The PDK used here is IHP SG13G2 with a modified .lib file: the timing, capacitance and power values were changed, while the .lef, .gds and wire RC files are unchanged. All results below are for the modified .lib, and differ from what the original PDK gives.

$ cat config.mk
export PLATFORM = ihp-sg13g2
export DESIGN_NAME = cube_input
export DESIGN_NICKNAME = d
export VERILOG_FILES = /design/src/rtl/cube_input.sv
export SDC_FILE = /design/constraint.sdc
export NUM_CORES = 1
export LEC_CHECK = 0
export BUFFER_PORTS_ARGS = -buffer_cell sg13g2_buf_2
export CORE_MARGIN = 25
export CORE_UTILIZATION = 50
export CTS_CLUSTER_SIZE = 4
export DETAILED_ROUTE_END_ITERATION = 7
export LIB_FILES = /design/modified/sg13g2_stdcell_typ_1p20V_25C.lib
export PLACE_DENSITY = 0.71
export SYNTH_ARGS = -nofsm -noshare
export SYNTH_HDL_FRONTEND = slang
export SYNTH_SLANG_ARGS = --single-unit
$ cat constraint.sdc
create_clock -name Clk -period 1.36 [get_ports Clk]
set_input_delay 0.136 -clock Clk [delete_from_list [all_inputs] [get_ports Clk]]
set_output_delay 0.136 -clock Clk [all_outputs]
set_load 0.005 [all_outputs]
$ cat src/rtl/cube_input.sv
// Button front end for the 4x4x4 life cube editor: sync + debounce per button, cursor/cell editing, load handshake.
// Optional macro CUBE_INPUT_WRAP_EN: coordinate increments wrap 3->0 instead of saturating at 3.
module cube_input #(
  parameter int DEBOUNCE_CYCLES = 250000
) (
  input  logic        Clk,
  input  logic        Reset,
  input  logic        BtnX,
  input  logic        BtnY,
  input  logic        BtnZ,
  input  logic        BtnToggle,
  input  logic        BtnClear,
  input  logic        BtnLoad,
  input  logic        LoadAck,
  output logic [63:0] Cells,
  output logic [5:0]  Cursor,
  output logic        LoadReq
);

  localparam int NBTN  = 6;
  localparam int CLOGW = $clog2(DEBOUNCE_CYCLES + 1);
  localparam int CNT_W = (CLOGW > 18) ? CLOGW : 18;
  localparam logic [CNT_W-1:0] CNT_LAST = CNT_W'(DEBOUNCE_CYCLES - 1);
  localparam logic [CNT_W-1:0] CNT_MAX  = '1;

  typedef enum logic {EDIT, PENDING} state_t;

  logic [NBTN-1:0] w_btn_raw;
  logic [NBTN-1:0] w_press;

  // Bit order shared by w_btn_raw and w_press: X, Y, Z, Toggle, Clear, Load.
  assign w_btn_raw = {BtnLoad, BtnClear, BtnToggle, BtnZ, BtnY, BtnX};

  genvar gi;
  generate
    for (gi = 0; gi < NBTN; gi++) begin : g_btn
      logic [1:0]       r_sync;
      logic [CNT_W-1:0] r_cnt;
      logic             r_db;
      logic             r_db_q;

      always_ff @(posedge Clk) begin
        if (Reset) begin
          r_sync <= '0;
          r_cnt  <= '0;
          r_db   <= 1'b0;
          r_db_q <= 1'b0;
        end else begin
          r_sync <= {r_sync[0], w_btn_raw[gi]};
          r_db_q <= r_db;
          if (r_sync[1] != r_db) begin
            if (r_cnt >= CNT_LAST) begin
              r_db  <= r_sync[1];
              r_cnt <= '0;
            end else if (r_cnt != CNT_MAX) begin
              r_cnt <= r_cnt + 1'b1;
            end
          end else begin
            r_cnt <= '0;
          end
        end
      end

      assign w_press[gi] = r_db & ~r_db_q;
    end
  endgenerate

  function automatic logic [1:0] f_inc(input logic [1:0] c);
`ifdef CUBE_INPUT_WRAP_EN
    return c + 2'd1;
`else
    return (c == 2'd3) ? c : c + 2'd1;
`endif
  endfunction

  state_t      r_state;
  state_t      w_state_next;
  logic [63:0] r_cells;
  logic [63:0] w_cells_next;
  logic [5:0]  r_cursor;
  logic [5:0]  w_cursor_next;
  logic        r_load_req;
  logic        w_load_req_next;

  always_ff @(posedge Clk) begin
    if (Reset) begin
      r_state    <= EDIT;
      r_cells    <= '0;
      r_cursor   <= '0;
      r_load_req <= 1'b0;
    end else begin
      r_state    <= w_state_next;
      r_cells    <= w_cells_next;
      r_cursor   <= w_cursor_next;
      r_load_req <= w_load_req_next;
    end
  end

  always_comb begin
    w_state_next    = r_state;
    w_cells_next    = r_cells;
    w_cursor_next   = r_cursor;
    w_load_req_next = r_load_req;
    case (r_state)
      EDIT: begin
        // Toggle addresses the pre-move cursor; moves land in w_cursor_next only.
        if (w_press[4])
          w_cells_next = '0;
        else if (w_press[3])
          w_cells_next = r_cells ^ (64'd1 << r_cursor);
        if (w_press[0]) w_cursor_next[1:0] = f_inc(r_cursor[1:0]);
        if (w_press[1]) w_cursor_next[3:2] = f_inc(r_cursor[3:2]);
        if (w_press[2]) w_cursor_next[5:4] = f_inc(r_cursor[5:4]);
        if (w_press[5]) begin
          w_load_req_next = 1'b1;
          w_state_next    = PENDING;
        end
      end
      PENDING: begin
        if (LoadAck) begin
          w_load_req_next = 1'b0;
          w_state_next    = EDIT;
        end
      end
      default: w_state_next = EDIT;
    endcase
  end

  assign Cells   = r_cells;
  assign Cursor  = r_cursor;
  assign LoadReq = r_load_req;

endmodule

$ cat ihp-sg13g2_excerpts/config.mk
# Some lines of ihp-sg13g2/config.mk
# The design's config.mk overrides what is set with ?=.
export DONT_USE_CELLS += \
sg13g2_lgcp_1 \
sg13g2_sighold \
sg13g2_slgcp_1 \
sg13g2_dfrbp_2
export MIN_ROUTING_LAYER    ?= Metal2
export MAX_ROUTING_LAYER    ?= Metal5
$ cat ihp-sg13g2_excerpts/tech.lef
# Some lines of ihp-sg13g2/lef/sg13g2_tech.lef
LAYER Metal1
  TYPE ROUTING ;
  DIRECTION HORIZONTAL ;
  PITCH 0.42 ;
  WIDTH 0.16 ;
END Metal1
LAYER Metal2
  TYPE ROUTING ;
  DIRECTION VERTICAL ;
  PITCH 0.48 ;
  WIDTH 0.20 ;
END Metal2
LAYER Metal3
  TYPE ROUTING ;
  DIRECTION HORIZONTAL ;
  PITCH 0.42 ;
  WIDTH 0.20 ;
END Metal3
LAYER Metal4
  TYPE ROUTING ;
  DIRECTION VERTICAL ;
  PITCH 0.48 ;
  WIDTH 0.20 ;
END Metal4
LAYER Metal5
  TYPE ROUTING ;
  DIRECTION HORIZONTAL ;
  PITCH 0.42 ;
  WIDTH 0.20 ;
END Metal5
# Some lines of ihp-sg13g2/lef/sg13g2_stdcell.lef
SITE CoreSite
  CLASS CORE ;
  SIZE 0.48 BY 3.78 ;
END CoreSite
$ cat ihp-sg13g2_excerpts/setRC.tcl
# Some lines of ihp-sg13g2/setRC.tcl
# Resistance in kohm and capacitance in pF, per um of wire. Final timing uses extracted values instead.
set_layer_rc -layer Metal2 -resistance 2.53519E-03 -capacitance 1.69121E-04
set_layer_rc -layer Metal3 -resistance 1.54329E-03 -capacitance 1.82832E-04
set_layer_rc -layer Metal4 -resistance 6.31424E-04 -capacitance 1.66454E-04
set_layer_rc -layer Metal5 -resistance 6.84051E-04 -capacitance 8.57431E-05
set_wire_rc -signal -resistance 2.07259E-03 -capacitance 1.73072E-04
set_wire_rc -clock -resistance 2.48603E-03 -capacitance 1.44812E-04
$ cat ihp-sg13g2_excerpts/modified/cells.lib
/* Modified .lib (not the original IHP SG13G2 values) */
/* Excerpt of the modified library that the flow read. Cells: for some kinds of gate, the type with
   the most instances after synthesis of the first run. Some cells of the worst setup path after
   layout of the first run are included. Some of that path's arcs have their delay table, with only
   the index points near the path's slews and loads. Of an arc's conditions, only those that set its
   delay on the path are kept. Further tables are examples, with their first few index points only.
   Everything else is left out. */
/* /design/modified/sg13g2_stdcell_typ_1p20V_25C.lib (modified) */
library (sg13g2_stdcell_typ_1p20V_25C) {
  delay_model : table_lookup;
  capacitive_load_unit (1,pf);
  leakage_power_unit : "1pW";
  time_unit : "1ns";
  voltage_unit : "1V";
  nom_voltage : 1.2;
  power_lut_template (POWER_7x7ds1) {
    variable_1 : input_transition_time;
    variable_2 : total_output_net_capacitance;
  }
  lu_table_template (TIMING_DELAY_7x7ds1) {
    variable_1 : input_net_transition;
    variable_2 : total_output_net_capacitance;
  }
  power_lut_template (passive_POWER_7x1ds1) {
    variable_1 : input_transition_time;
  }
  cell (sg13g2_a21oi_1) {
    area : 9.072;
    cell_leakage_power : 41.2117;
    pin (Y) {
      direction : "output";
      function : "!((A1*A2)+B1)";
      timing () {
        related_pin : "A2";
        timing_sense : negative_unate;
        timing_type : combinational;
        cell_rise (TIMING_DELAY_7x7ds1) {
          index_1 ("0.0186, 0.0966");
          index_2 ("0.001, 0.0234");
          values ( \
            "0.0329673, 0.111871", \
            "0.0498747, 0.131782" \
          );
        }
      }
    }
    pin (A1) {
      direction : "input";
      capacitance : 0.00430991;
      rise_capacitance : 0.00426987;
      fall_capacitance : 0.00434995;
    }
    pin (A2) {
      direction : "input";
      capacitance : 0.00436077;
      rise_capacitance : 0.00442702;
      fall_capacitance : 0.00429452;
    }
    pin (B1) {
      direction : "input";
      capacitance : 0.00411595;
      rise_capacitance : 0.00421678;
      fall_capacitance : 0.00401514;
    }
  }
  cell (sg13g2_and2_1) {
    area : 9.072;
    cell_leakage_power : 74.3094;
    pin (X) {
      direction : "output";
      function : "(A*B)";
      timing () {
        related_pin : "A";
        timing_sense : positive_unate;
        timing_type : combinational;
        cell_rise (TIMING_DELAY_7x7ds1) {
          index_1 ("0.0186, 0.0966, 0.174");
          index_2 ("0.001, 0.0234, 0.039");
          values ( \
            "0.0483972, 0.0986099, 0.130513", \
            "0.0718957, 0.122819, 0.154667", \
            "0.087316, 0.138842, 0.170855" \
          );
        }
      }
    }
    pin (A) {
      direction : "input";
      capacitance : 0.00343246;
      rise_capacitance : 0.0034349;
      fall_capacitance : 0.00343;
    }
    pin (B) {
      direction : "input";
      capacitance : 0.00342376;
      rise_capacitance : 0.00349583;
      fall_capacitance : 0.0033517;
    }
  }
  cell (sg13g2_buf_1) {
    area : 7.2576;
    cell_leakage_power : 49.6426;
    pin (X) {
      direction : "output";
      function : "A";
      timing () {
        related_pin : "A";
        timing_sense : positive_unate;
        timing_type : combinational;
        cell_rise (TIMING_DELAY_7x7ds1) {
          index_1 ("0.0186, 0.0966");
          index_2 ("0.001, 0.0234");
          values ( \
            "0.0342936, 0.0795673", \
            "0.0572523, 0.102967" \
          );
        }
      }
    }
    pin (A) {
      direction : "input";
      capacitance : 0.0024671;
      rise_capacitance : 0.00249908;
      fall_capacitance : 0.00243511;
    }
  }
  cell (sg13g2_dfrbpq_1) {
    area : 48.9888;
    cell_leakage_power : 188.891;
    pin (Q) {
      direction : "output";
      function : "IQ";
      timing () {
        related_pin : "CLK";
        timing_sense : non_unate;
        timing_type : rising_edge;
        cell_rise (TIMING_DELAY_7x7ds1) {
          index_1 ("0.0186, 0.0966, 0.174");
          index_2 ("0.0234, 0.039");
          values ( \
            "0.217125, 0.259575", \
            "0.254508, 0.297071", \
            "0.279545, 0.322098" \
          );
        }
      }
    }
    pin (CLK) {
      direction : "input";
      capacitance : 0.00282507;
      rise_capacitance : 0.00302874;
      fall_capacitance : 0.00258746;
      internal_power () {
        rise_power (passive_POWER_7x1ds1) {
          index_1 ("0.0186, 0.0966, 0.174");
          values ( \
            "0.00563387, 0.00543685, 0.00545032" \
          );
        }
      }
    }
    pin (D) {
      direction : "input";
      capacitance : 0.00144801;
      rise_capacitance : 0.00143772;
      fall_capacitance : 0.00145831;
    }
    pin (RESET_B) {
      direction : "input";
      capacitance : 0.00518839;
      rise_capacitance : 0.00519852;
      fall_capacitance : 0.00517995;
    }
    ff (IQ,IQN) {
      clear : "RESET_B'";
      clocked_on : "CLK";
      next_state : "D";
    }
  }
  cell (sg13g2_inv_1) {
    area : 5.4432;
    cell_leakage_power : 32.1316;
    pin (Y) {
      direction : "output";
      function : "!(A)";
      timing () {
        related_pin : "A";
        timing_sense : negative_unate;
        timing_type : combinational;
        cell_rise (TIMING_DELAY_7x7ds1) {
          index_1 ("0.0186, 0.0966, 0.174");
          index_2 ("0.001, 0.0234");
          values ( \
            "0.0183026, 0.0755582", \
            "0.0354517, 0.113367", \
            "0.0440188, 0.143317" \
          );
        }
      }
    }
    pin (A) {
      direction : "input";
      capacitance : 0.00364166;
      rise_capacitance : 0.00370738;
      fall_capacitance : 0.00357595;
    }
  }
  cell (sg13g2_mux2_1) {
    area : 18.144;
    cell_leakage_power : 115.779;
    pin (X) {
      direction : "output";
      function : "(!S*A0)+(S*A1)";
      timing () {
        related_pin : "A0";
        timing_sense : positive_unate;
        timing_type : combinational;
        cell_rise (TIMING_DELAY_7x7ds1) {
          index_1 ("0.0186, 0.0966");
          index_2 ("0.001, 0.0234");
          values ( \
            "0.0458799, 0.0868911", \
            "0.0665036, 0.107708" \
          );
        }
      }
    }
    pin (A0) {
      direction : "input";
      capacitance : 0.00380935;
      rise_capacitance : 0.00386752;
      fall_capacitance : 0.00375117;
    }
    pin (A1) {
      direction : "input";
      capacitance : 0.00395192;
      rise_capacitance : 0.00400985;
      fall_capacitance : 0.00389398;
    }
    pin (S) {
      direction : "input";
      capacitance : 0.00691892;
      rise_capacitance : 0.00698233;
      fall_capacitance : 0.00685552;
    }
  }
  cell (sg13g2_nand3_1) {
    area : 9.072;
    cell_leakage_power : 51.439;
    pin (Y) {
      direction : "output";
      function : "!(A*B*C)";
    }
    pin (A) {
      direction : "input";
      capacitance : 0.0037437;
      rise_capacitance : 0.00379046;
      fall_capacitance : 0.00369694;
    }
    pin (B) {
      direction : "input";
      capacitance : 0.00391234;
      rise_capacitance : 0.00404938;
      fall_capacitance : 0.00377529;
    }
    pin (C) {
      direction : "input";
      capacitance : 0.00387292;
      rise_capacitance : 0.00403033;
      fall_capacitance : 0.00371552;
    }
  }
  cell (sg13g2_nand4_1) {
    area : 10.8864;
    pin (Y) {
      direction : "output";
      function : "!(A*B*C*D)";
      timing () {
        related_pin : "D";
        timing_sense : negative_unate;
        timing_type : combinational;
        cell_fall (TIMING_DELAY_7x7ds1) {
          index_1 ("0.0966, 0.174");
          index_2 ("0.001, 0.0234");
          values ( \
            "0.106618, 0.284185", \
            "0.12397, 0.307167" \
          );
        }
      }
    }
    pin (A) {
      direction : "input";
      capacitance : 0.00373234;
      rise_capacitance : 0.00377321;
      fall_capacitance : 0.00369145;
    }
    pin (B) {
      direction : "input";
      capacitance : 0.00391344;
      rise_capacitance : 0.00403907;
      fall_capacitance : 0.0037878;
    }
    pin (C) {
      direction : "input";
      capacitance : 0.00393779;
      rise_capacitance : 0.00407995;
      fall_capacitance : 0.00379564;
    }
    pin (D) {
      direction : "input";
      capacitance : 0.00389914;
      rise_capacitance : 0.00405765;
      fall_capacitance : 0.00374065;
    }
  }
  cell (sg13g2_nor2_1) {
    area : 7.2576;
    cell_leakage_power : 57.2172;
    pin (Y) {
      direction : "output";
      function : "!(A+B)";
      internal_power () {
        related_pin : "B";
        rise_power (POWER_7x7ds1) {
          index_1 ("0.0186, 0.0966, 0.174");
          index_2 ("0.001, 0.0234");
          values ( \
            "0.00154586, 0.001835", \
            "0.00148813, 0.00165971", \
            "0.00159477, 0.0016444" \
          );
        }
      }
    }
    pin (A) {
      direction : "input";
      capacitance : 0.00319271;
      rise_capacitance : 0.00316279;
      fall_capacitance : 0.00322264;
    }
    pin (B) {
      direction : "input";
      capacitance : 0.00306501;
      rise_capacitance : 0.00314241;
      fall_capacitance : 0.00298761;
    }
  }
  cell (sg13g2_nor3_2) {
    area : 16.3296;
    pin (Y) {
      direction : "output";
      function : "!(A+B+C)";
      timing () {
        related_pin : "B";
        timing_sense : negative_unate;
        timing_type : combinational;
        cell_rise (TIMING_DELAY_7x7ds1) {
          index_1 ("0.174, 0.3294, 0.6408");
          index_2 ("0.001, 0.0468");
          values ( \
            "0.062283, 0.194805", \
            "0.0730902, 0.224806", \
            "0.0866778, 0.275446" \
          );
        }
      }
    }
    pin (A) {
      direction : "input";
      capacitance : 0.00604767;
      rise_capacitance : 0.00597861;
      fall_capacitance : 0.00611674;
    }
    pin (B) {
      direction : "input";
      capacitance : 0.00603939;
      rise_capacitance : 0.00603766;
      fall_capacitance : 0.00604111;
    }
    pin (C) {
      direction : "input";
      capacitance : 0.00585044;
      rise_capacitance : 0.00603031;
      fall_capacitance : 0.00567057;
    }
  }
  cell (sg13g2_o21ai_1) {
    area : 9.072;
    cell_leakage_power : 96.2464;
    pin (Y) {
      direction : "output";
      function : "!((A1+A2)*B1)";
      timing () {
        related_pin : "A1";
        timing_sense : negative_unate;
        timing_type : combinational;
        cell_rise (TIMING_DELAY_7x7ds1) {
          index_1 ("0.0186, 0.0966, 0.174");
          index_2 ("0.001, 0.0234");
          values ( \
            "0.0387681, 0.129704", \
            "0.055302, 0.148499", \
            "0.0660527, 0.164584" \
          );
        }
      }
    }
    pin (A1) {
      direction : "input";
      capacitance : 0.00472017;
      rise_capacitance : 0.00484985;
      fall_capacitance : 0.00459049;
    }
    pin (A2) {
      direction : "input";
      capacitance : 0.00467684;
      rise_capacitance : 0.00493856;
      fall_capacitance : 0.00441512;
    }
    pin (B1) {
      direction : "input";
      capacitance : 0.00449348;
      rise_capacitance : 0.00461947;
      fall_capacitance : 0.0043675;
    }
  }
  cell (sg13g2_or3_1) {
    area : 12.7008;
    cell_leakage_power : 47.55;
    pin (X) {
      direction : "output";
      function : "(A+B+C)";
      timing () {
        related_pin : "A";
        timing_sense : positive_unate;
        timing_type : combinational;
        cell_rise (TIMING_DELAY_7x7ds1) {
          index_1 ("0.0186, 0.0966, 0.174");
          index_2 ("0.001, 0.0234");
          values ( \
            "0.0497084, 0.101792", \
            "0.0811903, 0.133577", \
            "0.102594, 0.155822" \
          );
        }
      }
    }
    pin (A) {
      direction : "input";
      capacitance : 0.00345033;
      rise_capacitance : 0.0034644;
      fall_capacitance : 0.00343627;
    }
    pin (B) {
      direction : "input";
      capacitance : 0.00336175;
      rise_capacitance : 0.00341063;
      fall_capacitance : 0.00331287;
    }
    pin (C) {
      direction : "input";
      capacitance : 0.0031961;
      rise_capacitance : 0.00332419;
      fall_capacitance : 0.00306802;
    }
  }
  cell (sg13g2_tiehi) {
    area : 7.2576;
    cell_leakage_power : 28.4524;
    pin (L_HI) {
      direction : "output";
      function : "1";
    }
  }
  cell (sg13g2_xnor2_1) {
    area : 14.5152;
    pin (Y) {
      direction : "output";
      function : "!(A^B)";
      timing () {
        related_pin : "B";
        timing_sense : positive_unate;
        timing_type : combinational;
        when : "A";
        cell_fall (TIMING_DELAY_7x7ds1) {
          index_1 ("0.174, 0.3294");
          index_2 ("0.001, 0.0234");
          values ( \
            "0.108531, 0.191024", \
            "0.134463, 0.219252" \
          );
        }
      }
    }
    pin (A) {
      direction : "input";
      capacitance : 0.0075332;
      rise_capacitance : 0.00757767;
      fall_capacitance : 0.00748872;
    }
    pin (B) {
      direction : "input";
      capacitance : 0.00681834;
      rise_capacitance : 0.00684688;
      fall_capacitance : 0.00678979;
    }
  }
  cell (sg13g2_xor2_1) {
    area : 14.5152;
    cell_leakage_power : 127.524;
    pin (X) {
      direction : "output";
      function : "(A^B)";
      internal_power () {
        related_pin : "B";
        rise_power (POWER_7x7ds1) {
          index_1 ("0.0186, 0.0966, 0.174");
          index_2 ("0.001, 0.0234");
          values ( \
            "0.00467558, 0.00440008", \
            "0.00421705, 0.00418052", \
            "0.00411464, 0.00412857" \
          );
        }
      }
    }
    pin (A) {
      direction : "input";
      capacitance : 0.00769866;
      rise_capacitance : 0.00779029;
      fall_capacitance : 0.00760702;
    }
    pin (B) {
      direction : "input";
      capacitance : 0.00688172;
      rise_capacitance : 0.00699047;
      fall_capacitance : 0.00677296;
    }
  }
}
The following results are with the modified .lib, not the original.
* Yosys cells after proc, flatten, opt, wreduce, memory -nomap -nowiden
Index checks and enable logic that the tools add are counted.
W data, S select, Z words.
** Word-level totals
- Register bits :: 204
- Input bits :: 9
- Output and inout port bits :: 71
- Word-level logic and storage cells :: 112
** Cells by class
- Add/sub/neg operators :: 9
- Order comparisons :: 6
- Eq/ne operators :: 17
- Shifts and indexed selects :: 1
- Mux-type cells :: 8
- Bitwise logic cells :: 23
- Reductions and logical operators :: 18
** Operator list (number)
- $mux W64 :: 2
- $add A18 B1 Y18 const B :: 6
- $ge A18 B18 Y1 const B :: 6
- $ne A18 B18 Y1 const B :: 6
- $shl A1 B6 Y64 const A :: 1
- $xor A64 B64 Y64 :: 1
- $reduce_or A3 Y1 :: 6
- $not A1 Y1 :: 16
- $reduce_and A2 Y1 :: 8
- $reduce_and A3 Y1 :: 3
- $add A2 B1 Y2 const B :: 3
- $and A1 B1 Y1 :: 6
- $eq A2 B2 Y1 const B :: 3
- $ne A1 B1 Y1 :: 6
- $mux W1 :: 4
- $ne A2 B2 Y1 const B :: 2
- $pmux W1 S2 :: 2
- $reduce_bool A2 Y1 :: 1

* Longest topological paths before layout
Gate-level depths: netlist of the first run.
- Word-level depth :: 4
- Depth in mapped cells :: 9

* Least setup slack after synthesis of the first run
No wires, ideal clock.
- Path type :: reg2reg
- From :: register g_btn[2].r_cnt[8]
- To :: register g_btn[2].r_cnt[16]
- Library setup time :: 0.116 ns
- Arrival :: 0.928 ns
- Required time :: 1.244 ns
- Setup slack :: 0.317 ns
- Cell stages (with the launch flop) :: 7
- Path through :: dfrbpq_1 > buf_16 > nand4_1 > nor4_2 > nand4_1 > nor2_1 > nor3_1
** On the way
- Longest elaborated chain between the ends :: 2
- Elaborated cells between the ends (all ways) :: 4
- Classes of those cells :: 1 x add/sub; 1 x order compare; 1 x eq/ne; 1 x reduce/logical
** RTL lines
- from (decl) :: line 38 : logic [CNT_W-1:0] r_cnt;
- from (signal assigned) :: line 56 : r_cnt <= r_cnt + 1'b1;
- $ge A18 B18 Y1 :: line 52 : if (r_cnt >= CNT_LAST) begin
- $reduce_or A3 Y1 (no line)
Parallel ways exist; a longest one is shown, timed or not.
A chain may end at the register's enable or synchronous reset.

* Worst setup path after layout of the first run
- From :: register g_btn[4].r_cnt[0]
- To :: register g_btn[4].r_cnt[12]
** On the way
- Longest elaborated chain between the ends :: 2
- Elaborated cells between the ends (all ways) :: 4
- Classes of those cells :: 1 x add/sub; 1 x order compare; 1 x eq/ne; 1 x reduce/logical
** RTL lines (line)
- from (decl) :: 38
- from (signal assigned) :: 56
- $ge A18 B18 Y1 :: 52
- $reduce_or A3 Y1 (no line)
Parallel ways exist; a longest one is shown, timed or not.

* Use of the excerpt's cells after synthesis of the first run
** Instances and area
- dfrbpq_1 :: number 204, area of all instances 9993.7 um^2
- nor2_1 :: number 155, area of all instances 1124.9 um^2
- buf_1 :: number 81, area of all instances 587.9 um^2
- a21oi_1 :: number 72, area of all instances 653.2 um^2
- xor2_1 :: number 70, area of all instances 1016.1 um^2
- nand3_1 :: number 63, area of all instances 571.5 um^2
- nand4_1 :: number 56, area of all instances 609.6 um^2
- xnor2_1 :: number 31, area of all instances 450.0 um^2
- inv_1 :: number 30, area of all instances 163.3 um^2
- and2_1 :: number 29, area of all instances 263.1 um^2
- o21ai_1 :: number 23, area of all instances 208.7 um^2
- or3_1 :: number 11, area of all instances 139.7 um^2
- mux2_1 :: number 10, area of all instances 181.4 um^2
- nor3_2 :: number 2, area of all instances 32.7 um^2
- tiehi :: number 1, area of all instances 7.3 um^2
- types not in the excerpt (19) :: number 247, area of all instances 2554.6 um^2
- all cells :: number 1085, area of all instances 18557.6 um^2

* Worst setup path after layout of the first run, arc by arc
Loads are pin plus wire capacitance. Wire resistance can move a delay away from a plain table lookup.
** Launch
- Path type :: reg2reg
- Launch clock arrival :: 0.2114 ns
** Arc by arc
- dfrbpq_1 :: timing arc CLK to Q, transitions rise to rise, wire delay to the input 0.0000 ns, slew at the input 0.0140 ns, fanout 5, load capacitance 0.0279 pF, arc delay 0.2269 ns, arrival at the output 0.4383 ns
- nand3_1 :: timing arc A to Y, transitions rise to fall, wire delay to the input 0.0003 ns, slew at the input 0.1164 ns, fanout 4, load capacitance 0.0265 pF, arc delay 0.2394 ns, arrival at the output 0.6780 ns
- nor3_2 :: timing arc B to Y, transitions fall to rise, wire delay to the input 0.0004 ns, slew at the input 0.2323 ns, fanout 6, load capacitance 0.0336 pF, arc delay 0.1658 ns, arrival at the output 0.8441 ns
- nand4_1 :: timing arc D to Y, transitions rise to fall, wire delay to the input 0.0002 ns, slew at the input 0.1520 ns, fanout 2, load capacitance 0.0137 pF, arc delay 0.2223 ns, arrival at the output 1.0666 ns
- xnor2_1 :: timing arc B to Y, transitions fall to fall, wire delay to the input 0.0001 ns, slew at the input 0.1849 ns, fanout 1, load capacitance 0.0054 pF, arc delay 0.1264 ns, arrival at the output 1.1932 ns
- a21oi_1 :: timing arc A2 to Y, transitions fall to rise, wire delay to the input 0.0000 ns, slew at the input 0.0510 ns, fanout 1, load capacitance 0.0036 pF, arc delay 0.0495 ns, arrival at the output 1.2427 ns
** End of the path
- Arrival :: 1.2427 ns
- Required time :: 1.4565 ns
- Setup slack :: 0.2139 ns

The following results are with the modified .lib, not the original.
==> results.yml, run 1 <==
synth:
  synth_cells: 1085
  syn-mean-instance-area_um2: 17.1
  netlist_area_um2: 18600
  ys_warn_count: 1
  synthDistinctLibCells: 34
  ys_ff_latch: 204
  synth_flop_cell: "dfrbpq_1"
  ys_seq_area_share_pct: 53.9
timing:
  drv_fanout: 0
  period_minus_slack_ps: 1150
  setup-violations-final: 0
  skew_ps: 5.81
  setup_tns_ps: 0
  finalHoldViolations: 0
  slew_headroom_pct: 86.5
  finalCritPeriodShare_pct: 84.3
  fmax_mhz: 872
  worst_slew_pin_slew_ps: 339
  whs_ps: 29.9
  drv_slew: 0
  rsz0062_at_grt: "false"
setup_path:
  rr_worst_depth: 5
  cp_data_required_time_ps: 1460
  r2r_setup_slack_ps: 210
  critPathMaxFanout: 6
  cp.arrival_ps: 1240
  end_kind: "flop"
  critPathKind: "reg -> reg"
  crit_path_start_kind: "flop"
clock_network:
  htree_levels: 3
  clock-sinks: 204
  cts_tree: "done"
  clk_latency_ps: 220
  hold_buffers: 0
  postCtsSetupRepairBufs: 0
  cts_resized: 0
  clock_path_buffers: 3
  path_clk_slew_ps: 10
  cts-root-buf: "buf_8"
  cts_buffers: 60
route:
  dr.pass1.iters: 4
  routed_wire_length_per_instance_um: 22.0
  viasPerCell: 5.57
  routed_wl_um: 31000
  drt_iter0_drc: 418
  vias: 7865
  antenna_left: 0
  drc: 0
pwr:
  power_frac_comb_pct: 1.4
  switching_power_mw: 2.58
  switching_share_pct: 25.0
  power_frac_clock_pct: 58.0
  p_per_area_nw_per_um2: 442
  seqPwrFrac_pct: 40.6
  leakage_nw: 461
  vdd_drop_max_v: 0.0346
  p_int_mw: 7.73
place:
  place_congestion: 0.520
  dp_hpwl_um: 23300
  port_buffers: 79
  placed_cells: 1347
  dpl-instance-area_um2: 20500
cells_and_area:
  area_delta_synth_final_pct: 25.5
  layout_common_cells: "dfrbpq_1, tiehi, nor2_1"
  nFillCells: 1801
  stdcell_count: 1412
  drive_gt1_share_pct: 11.2
  fin_nets: 1418
  postLayoutCellArea_um2: 23300
  antenna_cells: 0
floorplan:
  core-area_um2: 36300
  row_count: 50
  die_h_um: 243
  fp.dieW_um: 243
  dieArea_um2: 58900
  nWellTaps: 0
  ios: 80
  initial_core_util_pct: 51.1
worst_hold_path:
  hp-class: "in -> reg"
  hold_depth: 2
grt:
  overflow: 0
  antenna_found_initial: 0
  grt_pass1_vias: 7942
  grt_start_max_net_pins: 9
  grt_usage_pct: 7.00
  grt_pass1_wl_um: 49800
flow_run:
  cap_violations: 0
outcome:
  status: "finished, final reports clean"
[metrics by stage]
stage	total power, mW	setup WS [ps]	utilization (%)
final	10.3	214	64.2
after CTS	10.4	198	64.2
after detailed placement	4.33	210	56.6
after global routing	10.7	109	64.2
after global placement	4.33	247	56.6
after floorplan	4.30	317	-
[state kept, by name, summed over array words and instances (netlist names)]
name / cells
g_btn.r_db: 6
g_btn.r_cnt: 108
g_btn.r_sync: 12
Cursor: 6
Cells: 64
r_state: 1
g_btn.r_db_q: 6
LoadReq: 1
[final cells by class]
| cell class | count | area [µm²] | area share, % |
|---|---|---|---|
| repair buffers | 156 | 1300 | 5.57 |
| inverters | 30 | 163 | 0.701 |
| clock buffers | 65 | 2750 | 11.8 |
| multi-input cells | 753 | 7610 | 32.7 |
| tie cells | 204 | 1480 | 6.36 |
| flip-flops and latches | 204 | 9990 | 42.9 |
[kinds of logic after synthesis]
group / share of synthesized area (%)
AND/OR/NAND/NOR: 27.0
other: 0.0391
buffers and inverters: 5.10
multiplexers: 0.978
AO/OA/AOI/OAI: 5.13
flip-flops: 53.9
XOR/XNOR: 7.90
[path summary, 6_finish.rpt]
kind | end | start
setup / recovery | g_btn[4].r_cnt[12] | g_btn[4].r_cnt[0]
setup reg to reg | g_btn[4].r_cnt[12] | g_btn[4].r_cnt[0]
hold / removal | g_btn[4].r_sync[0] | BtnClear
hold reg to reg | g_btn[3].r_sync[1] | g_btn[3].r_sync[0]
[worst max-delay path, cell delays in order, from the launching register on]
cell	delay [ps]
dfrbpq_1	230
nand3_1	240
nor3_2	170
nand4_1	220
xnor2_1	130
a21oi_1	50
[cells in the mapped netlist, types with 29 or more instances]
| library cell | count | area (µm²) |
|---|---|---|
| a21oi_1 | 72 | 653 |
| and2_1 | 29 | 263 |
| buf_1 | 81 | 588 |
| dfrbpq_1 | 204 | 9990 |
| inv_1 | 30 | 163 |
| nand2_1 | 35 | 254 |
| nand3_1 | 63 | 572 |
| nand4_1 | 56 | 610 |
| nor2_1 | 155 | 1120 |
| nor2b_1 | 40 | 363 |
| nor3_1 | 69 | 626 |
| xnor2_1 | 31 | 450 |
| xor2_1 | 70 | 1020 |
[metal layers]
metal / part of all wire (%) / up-vias / GRT usage, % / wire [µm]
Metal1: - / 4317 / - / -
Metal2: 57 / 3446 / 17.9 / 17600
Metal3: 42 / 102 / 10.8 / 12900
Metal4: 1.5 / 0 / 0 / 466
Metal5: 0 / - / 0 / 0
[power by group through the flow]
stage / Combinational [mW] / Clock (mW) / Sequential (mW)
finish: 0.145 / 5.98 / 4.18
global route: 0.170 / 6.34 / 4.18
CTS: 0.135 / 6.06 / 4.18
detailed placement: 0.135 / 0 / 4.20
global placement: 0.134 / 0 / 4.20
floorplan: 0.108 / 0 / 4.20
No activity file was read; power rests on OpenSTA's default activity.
==> inputs of run 2 (changes only) <==
--- a/config.mk
+++ b/config.mk
@@ -5,6 +5,7 @@
 export SDC_FILE = /design/constraint.sdc
 export NUM_CORES = 1
 export LEC_CHECK = 0
+export ABC_AREA = 1
 export BUFFER_PORTS_ARGS = -buffer_cell sg13g2_buf_2
 export CORE_MARGIN = 25
 export CORE_UTILIZATION = 50
==> constraint.sdc (replaced) <==
create_clock -name Clk -period 1.1 [get_ports Clk]
set_input_delay 0.11 -clock Clk [delete_from_list [all_inputs] [get_ports Clk]]
set_output_delay 0.11 -clock Clk [all_outputs]
set_load 0.005 [all_outputs]
The following results are with the modified .lib, not the original.
==> run 2 against run 1 <==
Net effect:
- sequential share of layout area shrank 1.2 points
- design area grew 3.0%
- largest cell class unchanged
- register-to-register slack lost 180 ps
- hold slack gained 28 ps
- critical path type unchanged
- clock skew shrank 1.8 ps
- die area shrank 1.0%
- power grew 24%
- synthesized area shrank 1.3%
- routed wire length grew 1.0%
- synthesized cell count grew 7.8%
- non-clock buffer count grew 36
==> results.yml, run 2 <==
timing:
  rsz0062_at_grt: "true"
  skew_ps: 3.99
  setup-violations-final: 0
  drv_fanout: 0
  fmax_mhz: 936
  worst_slack_ps: 32.2
  worst_slew_pin_slew_ps: 269
  finalCritPeriodShare_pct: 97.1
  period_minus_slack_ps: 1070
  slew_headroom_pct: 89.3
  finalHoldViolations: 0
  drv_slew: 0
  setup_tns_ps: 0
synth:
  syn-mean-instance-area_um2: 15.7
  yosys-top-cells-count: "dfrbpq_1, nor2_1, inv_1"
  synth_flop_cell: "dfrbpq_1"
  synth.top_cell.area_share_pct: 54.6
  synth_cells: 1170
  netlist_area_um2: 18300
  yosys-top-cells-area: "dfrbpq_1, nor2_1, nor3_1"
  synthDistinctLibCells: 31
  yosysMostFrequentCell: "dfrbpq_1"
  ys_warn_count: 1
  synth_top_area_cell: "dfrbpq_1"
  ys_seq_area_share_pct: 54.6
  ys_ff_latch: 204
setup_path:
  critPathMaxFanout: 4
  end_kind: "flop"
  r2r_setup_slack_ps: 30
  rr_worst_depth: 11
  crit_end: "g_btn[0].r_cnt[5]"
  cp.arrival_ps: 1160
  critPathKind: "reg -> reg"
  worstReg2RegEnd: "g_btn[0].r_cnt[5]"
  crit_path_start_kind: "flop"
  crit_path_frequent_cell: "nand2_2"
  cp-startpoint: "g_btn[0].r_cnt[1]"
  cpMaxStageDelayCell: "dfrbpq_1"
  timing.rr.start: "g_btn[0].r_cnt[1]"
  cp_data_required_time_ps: 1200
  crit_path_cell_trace: "nand2_2 -> nor3_2 -> nand2_2 -> nor2_2 -> nand2_2 -> nor2b_2 -> nand3_1 -> nor3_2 -> buf_2 -> nor2b_1 -> nor2_1"
  max_stage_delay_ps: 190
route:
  drt_iter0_drc: 449
  vias: 8389
  routed_wire_length_per_instance_um: 19.6
  antenna_left: 0
  viasPerCell: 5.26
  routed_wl_um: 31300
  dr.pass1.iters: 5
  drc: 0
cells_and_area:
  layout_common_cells: "tiehi, dfrbpq_1, nor2_1"
  nFillCells: 1752
  fin_nets: 1601
  postLayoutCellArea_um2: 24000
  largest_register_ffs: 108
  layout_commonest_cell: "tiehi"
  fin_util_pct: 66.6
  antenna_cells: 0
  area_delta_synth_final_pct: 31.0
  regMostFlops: "g_btn.r_cnt"
  drive_gt1_share_pct: 14.2
grt:
  grt_pass1_wl_um: 51000
  grt_start_max_net_pins: 9
  grt_usage_pct: 7.16
  antenna_found_initial: 0
  grt_pass1_vias: 8435
  overflow: 0
worst_hold_path:
  hp-class: "in -> reg"
  hp-start: "LoadAck"
place:
  dp_hpwl_um: 23400
  place_congestion: 0.506
  pre_cts_ws_ps: 29.3
  dpl-instance-area_um2: 20900
  port_buffers: 79
floorplan:
  ios: 80
  row_count: 50
  core-area_um2: 36000
  nWellTaps: 0
  dieArea_um2: 58300
  fp.dieW_um: 241
  die_h_um: 241
  initial_core_util_pct: 50.9
clock_network:
  htree_levels: 3
  cts_tree: "done"
  clock-sinks: 204
  clock_path_buffers: 3
  cts-root-buf: "buf_8"
  path_clk_slew_ps: 10
  clk_latency_ps: 210
  cts_buffers: 60
pwr:
  total_power_mw: 12.7
  leakage_nw: 433
  vdd_drop_max_v: 0.0111
  p_per_area_nw_per_um2: 531
outcome:
  status: "finished, final reports clean"
flow_run:
  cap_violations: 0
[run 2: logic make-up after synthesis]
family	count (synthesis)	synth area share (%)
AO/OA/AOI/OAI	156	7.77
XOR/XNOR	17	1.35
buffers and inverters	204	6.73
flip-flops	204	54.6
other	1	0.0396
AND/OR/NAND/NOR	588	29.6
[run 2: timing repair]
action,4_1_cts,5_1_grt
endpoints found under the hold margin,7,0
endpoints found under the setup margin,0,83
hold buffers,7,0
setup buffers,0,23
gates resized for setup,0,12
[run 2: routing by layer]
metal | vias to the layer above | routed length (µm) | track usage (%) | share of wire (%)
Metal2 | 3601 | 18200 | 19.2 | 58
Metal5 | - | 0 | 0 | 0
Metal1 | 4657 | - | - | -
Metal3 | 131 | 12400 | 10.4 | 39
Metal4 | 0 | 737 | 0 | 2.4
[run 2: worst max-delay path, delay by kind of cell, from the launching register on]
family        cells  cell delay [ps]
simple gates     10              680
flops             1              190
buf+inv           1               60
[run 2: layout make-up]
type / count / area, µm² / share of cell area (%)
Sequential cell: 204 / 10000 / 41.7
Timing Repair Buffer: 192 / 1710 / 7.12
Tie cell: 204 / 1480 / 6.17
Multi-Input combinational cell: 761 / 7100 / 29.6
Clock buffer: 65 / 2750 / 11.5
Inverter: 169 / 943 / 3.93
[run 2: worst min-delay path by stage]
stage / to / slack, ps / cells after the start
3_3_place_gp: g_btn[2].r_sync[1] / 220 / 1
3_5_place_dp: g_btn[0].r_sync[1] / 220 / 1
2_1_floorplan: g_btn[0].r_sync[0] / 180 / 1
6_report: LoadReq / 60 / 3
5_1_grt: LoadReq / 30 / 3
4_1_cts: LoadReq / 50 / 3
[run 2: metrics by stage]
step                      hold slack [ps]  std cells
after global routing                 34.2       1595
after detailed placement              219       1500
after global placement                218       1500
final                                57.8       1595
after CTS                            47.7       1572
after floorplan                       176       1373
[run 2: power breakdown]
part	internal, mW	switching (mW)
clock	4.37	3.00
combinational	0.0360	0.164
sequential	5.16	0.00890
total	9.57	3.18
==> inputs of run 3 (changes only) <==
==> constraint.sdc (replaced) <==
create_clock -name Clk -period 1.05 [get_ports Clk]
set_input_delay 0.105 -clock Clk [delete_from_list [all_inputs] [get_ports Clk]]
set_output_delay 0.105 -clock Clk [all_outputs]
set_load 0.005 [all_outputs]
The following results are with the modified .lib, not the original.
==> run 3 against run 2 <==
Net effect:
- the flow now finishes with violations (negative setup slack)
- clock power grew 5.3%
- combinational power rose by 9%
- sequential power up 4.6%
- non-clock buffer count is 44 higher
- hold slack worse by 28 ps
- global-route usage about the same
- clock skew up 2.2 ps
- critical path depth is 6 higher
- via count up 2.6%
- clock-buffer cell count unchanged
- sequential cell count did not move
- critical path type unchanged
- critical endpoint is now g_btn[2].r_cnt[1]
- highest routed layer unchanged
==> results.yml, run 3 (synthesized netlist as in run 2, its figures left out) <==
floorplan:
  ios: 80
  nWellTaps: 0
  die_h_um: 241
  row_count: 50
  dieArea_um2: 58300
  core-area_um2: 36000
  initial_core_util_pct: 50.9
  fp.dieW_um: 241
setup_path:
  crit_path_start_kind: "flop"
  path_delay_family: "buffers and inverters"
  rr_worst_depth: 17
  crit_path_cell_trace: "buf_1 -> buf_1 -> buf_1 -> buf_1 -> buf_1 -> buf_1 -> buf_1 -> buf_1 -> buf_1 -> buf_1 -> buf_1 -> buf_1 -> buf_1 -> buf_1 -> buf_2 -> a21oi_1 -> nor3_2"
  max_stage_delay_ps: 180
  critPathMaxFanout: 2
  cp_data_required_time_ps: 1150
  r2r_setup_slack_ps: -20
  critPathKind: "reg -> reg"
  cpMaxStageDelayCell: "dfrbpq_2"
  end_kind: "flop"
  worst-path-buf-inv: 15
  cp.arrival_ps: 1160
  timing.rr.start: "g_btn[2].r_cnt[0]"
  worstReg2RegEnd: "g_btn[2].r_cnt[1]"
  crit_path_frequent_cell: "buf_1"
grt:
  grt_start_max_net_pins: 9
  grt_usage_pct: 7.13
  grt_pass1_wl_um: 50800
  grt_pass1_vias: 8366
  antenna_found_initial: 0
  overflow: 0
clock_network:
  htree_levels: 3
  path_clk_slew_ps: 10
  cts-root-buf: "buf_8"
  cts_tree: "done"
  clock-sinks: 204
  clk_latency_ps: 220
  clock_path_buffers: 3
  cts_buffers: 60
pwr:
  vdd_drop_max_v: 0.0162
  p_per_area_nw_per_um2: 545
  leakage_nw: 425
place:
  pre_cts_ws_ps: -18.3
  placed_cells: 1512
  port_buffers: 79
  dpl-instance-area_um2: 21100
  place_congestion: 0.507
  dp_hpwl_um: 23300
cells_and_area:
  drive_gt1_share_pct: 17.0
  largest_register_ffs: 108
  area_delta_synth_final_pct: 34.2
  regArea_um2: 10000
  multi_input_area_um2: 7210
  stdcell_count: 1639
  postLayoutCellArea_um2: 24600
  fin_util_pct: 68.2
  regMostFlops: "g_btn.r_cnt"
  layout_commonest_cell: "tiehi"
  layout_common_cells: "tiehi, nor2_1, dfrbpq_1"
  antenna_cells: 0
  fin_nets: 1645
  nFillCells: 1682
timing:
  skew_ps: 6.15
  drv_slew: 0
  setup_tns_ps: -18.4
  drv_fanout: 0
  finalCritPeriodShare_pct: 102
  worst_slack_ps: -18.4
  period_minus_slack_ps: 1070
  slew_headroom_pct: 90.7
  rsz0062_at_grt: "true"
  worst_slew_pin_slew_ps: 234
  fmax_mhz: 936
  finalHoldViolations: 0
  setup-violations-final: 1
route:
  routed_wire_length_per_instance_um: 19.7
  routed_wl_um: 32400
  drc: 0
  vias: 8611
  viasPerCell: 5.25
  drt_iter0_drc: 421
  dr.pass1.iters: 5
  antenna_left: 0
outcome:
  violations: "negative setup slack"
  status: "finished with violations"
flow_run:
  cap_violations: 0
worst_hold_path:
  hold_depth: 2
  hp-class: "in -> reg"
  hp-start: "Reset"
  min_to: "g_btn[0].r_db_q"
[run 3: cell types whose count changed in the layout (fill, tap and decap cells not counted), moves of 3 or more]
cell      before  now
buf_1         86  108
buf_2         94  106
buf_4          0    5
buf_8         14   20
dfrbpq_1     200  193
dfrbpq_2       4   11
nand2_1       34   26
nand2_2       15   23
nor2b_1       56   53
nor2b_2        1    4
nor3_1       149  142
nor3_2        11   18
[run 3: how the worst max path moves through the flow]
stage / from / slack, ps / endpoint / cells past startpoint
finish: g_btn[2].r_cnt[0] / -20 / g_btn[2].r_cnt[1] / 17
global route: g_btn[2].r_cnt[0] / -80 / g_btn[2].r_cnt[2] / 10
CTS: g_btn[2].r_cnt[0] / 0.5 / g_btn[2].r_cnt[5] / 10
detailed placement: g_btn[0].r_cnt[0] / -20 / g_btn[0].r_cnt[7] / 10
global placement: g_btn[0].r_cnt[0] / 50 / g_btn[0].r_cnt[6] / 10
floorplan: g_btn[4].r_cnt[0] / 80 / g_btn[4].r_cnt[1] / 11
[run 3: report_power, final]
| part | switching [mW] | internal, mW |
|---|---|---|
| combinational | 0.175 | 0.0424 |
| sequential | 0.00926 | 5.40 |
| clock | 3.19 | 4.58 |
| total | 3.37 | 10.0 |
[run 3: cell type report]
| class | instances | share of cell area [%] |
|---|---|---|
| sequential | 204 | 40.7 |
| multi-input combinational | 761 | 29.3 |
| clock buffer | 65 | 11.2 |
| timing repair buffer | 236 | 8.85 |
| tie | 204 | 6.02 |
| inverter | 169 | 3.84 |
[run 3: layer usage]
layer / vias up / global-route usage [%] / wire (µm)
Metal4: 0 / 0.0224 / 897
Metal2: 3706 / 18.8 / 18800
Metal5: - / 0 / 0
Metal1: 4749 / - / -
Metal3: 156 / 10.6 / 12700
[run 3: through the flow]
| stage | hold slack, ps | power (mW) |
|---|---|---|
| final | 29.9 | 13.4 |
| after global placement | 215 | 5.62 |
| after CTS | 19.9 | 13.5 |
| after global routing | 16.6 | 13.9 |
| after floorplan | 171 | 5.58 |
| after detailed placement | 216 | 5.62 |
[run 3: what timing repair did]
action / CTS / global route
setup buffers: 2 / 54
setup endpoints to repair: 5 / 76
hold endpoints to repair: 6 / 0
hold buffers: 6 / 0
gates resized for setup: 0 / 46
pin swaps: 2 / 28
[run 3: worst register-to-register path: cells and delay by family, from the launching register on]
kind	cells	stage delay, ps
AND/OR/NAND/NOR	1	50
flip-flops	1	180
buffers and inverters	15	660
AO/OA/AOI/OAI	1	50
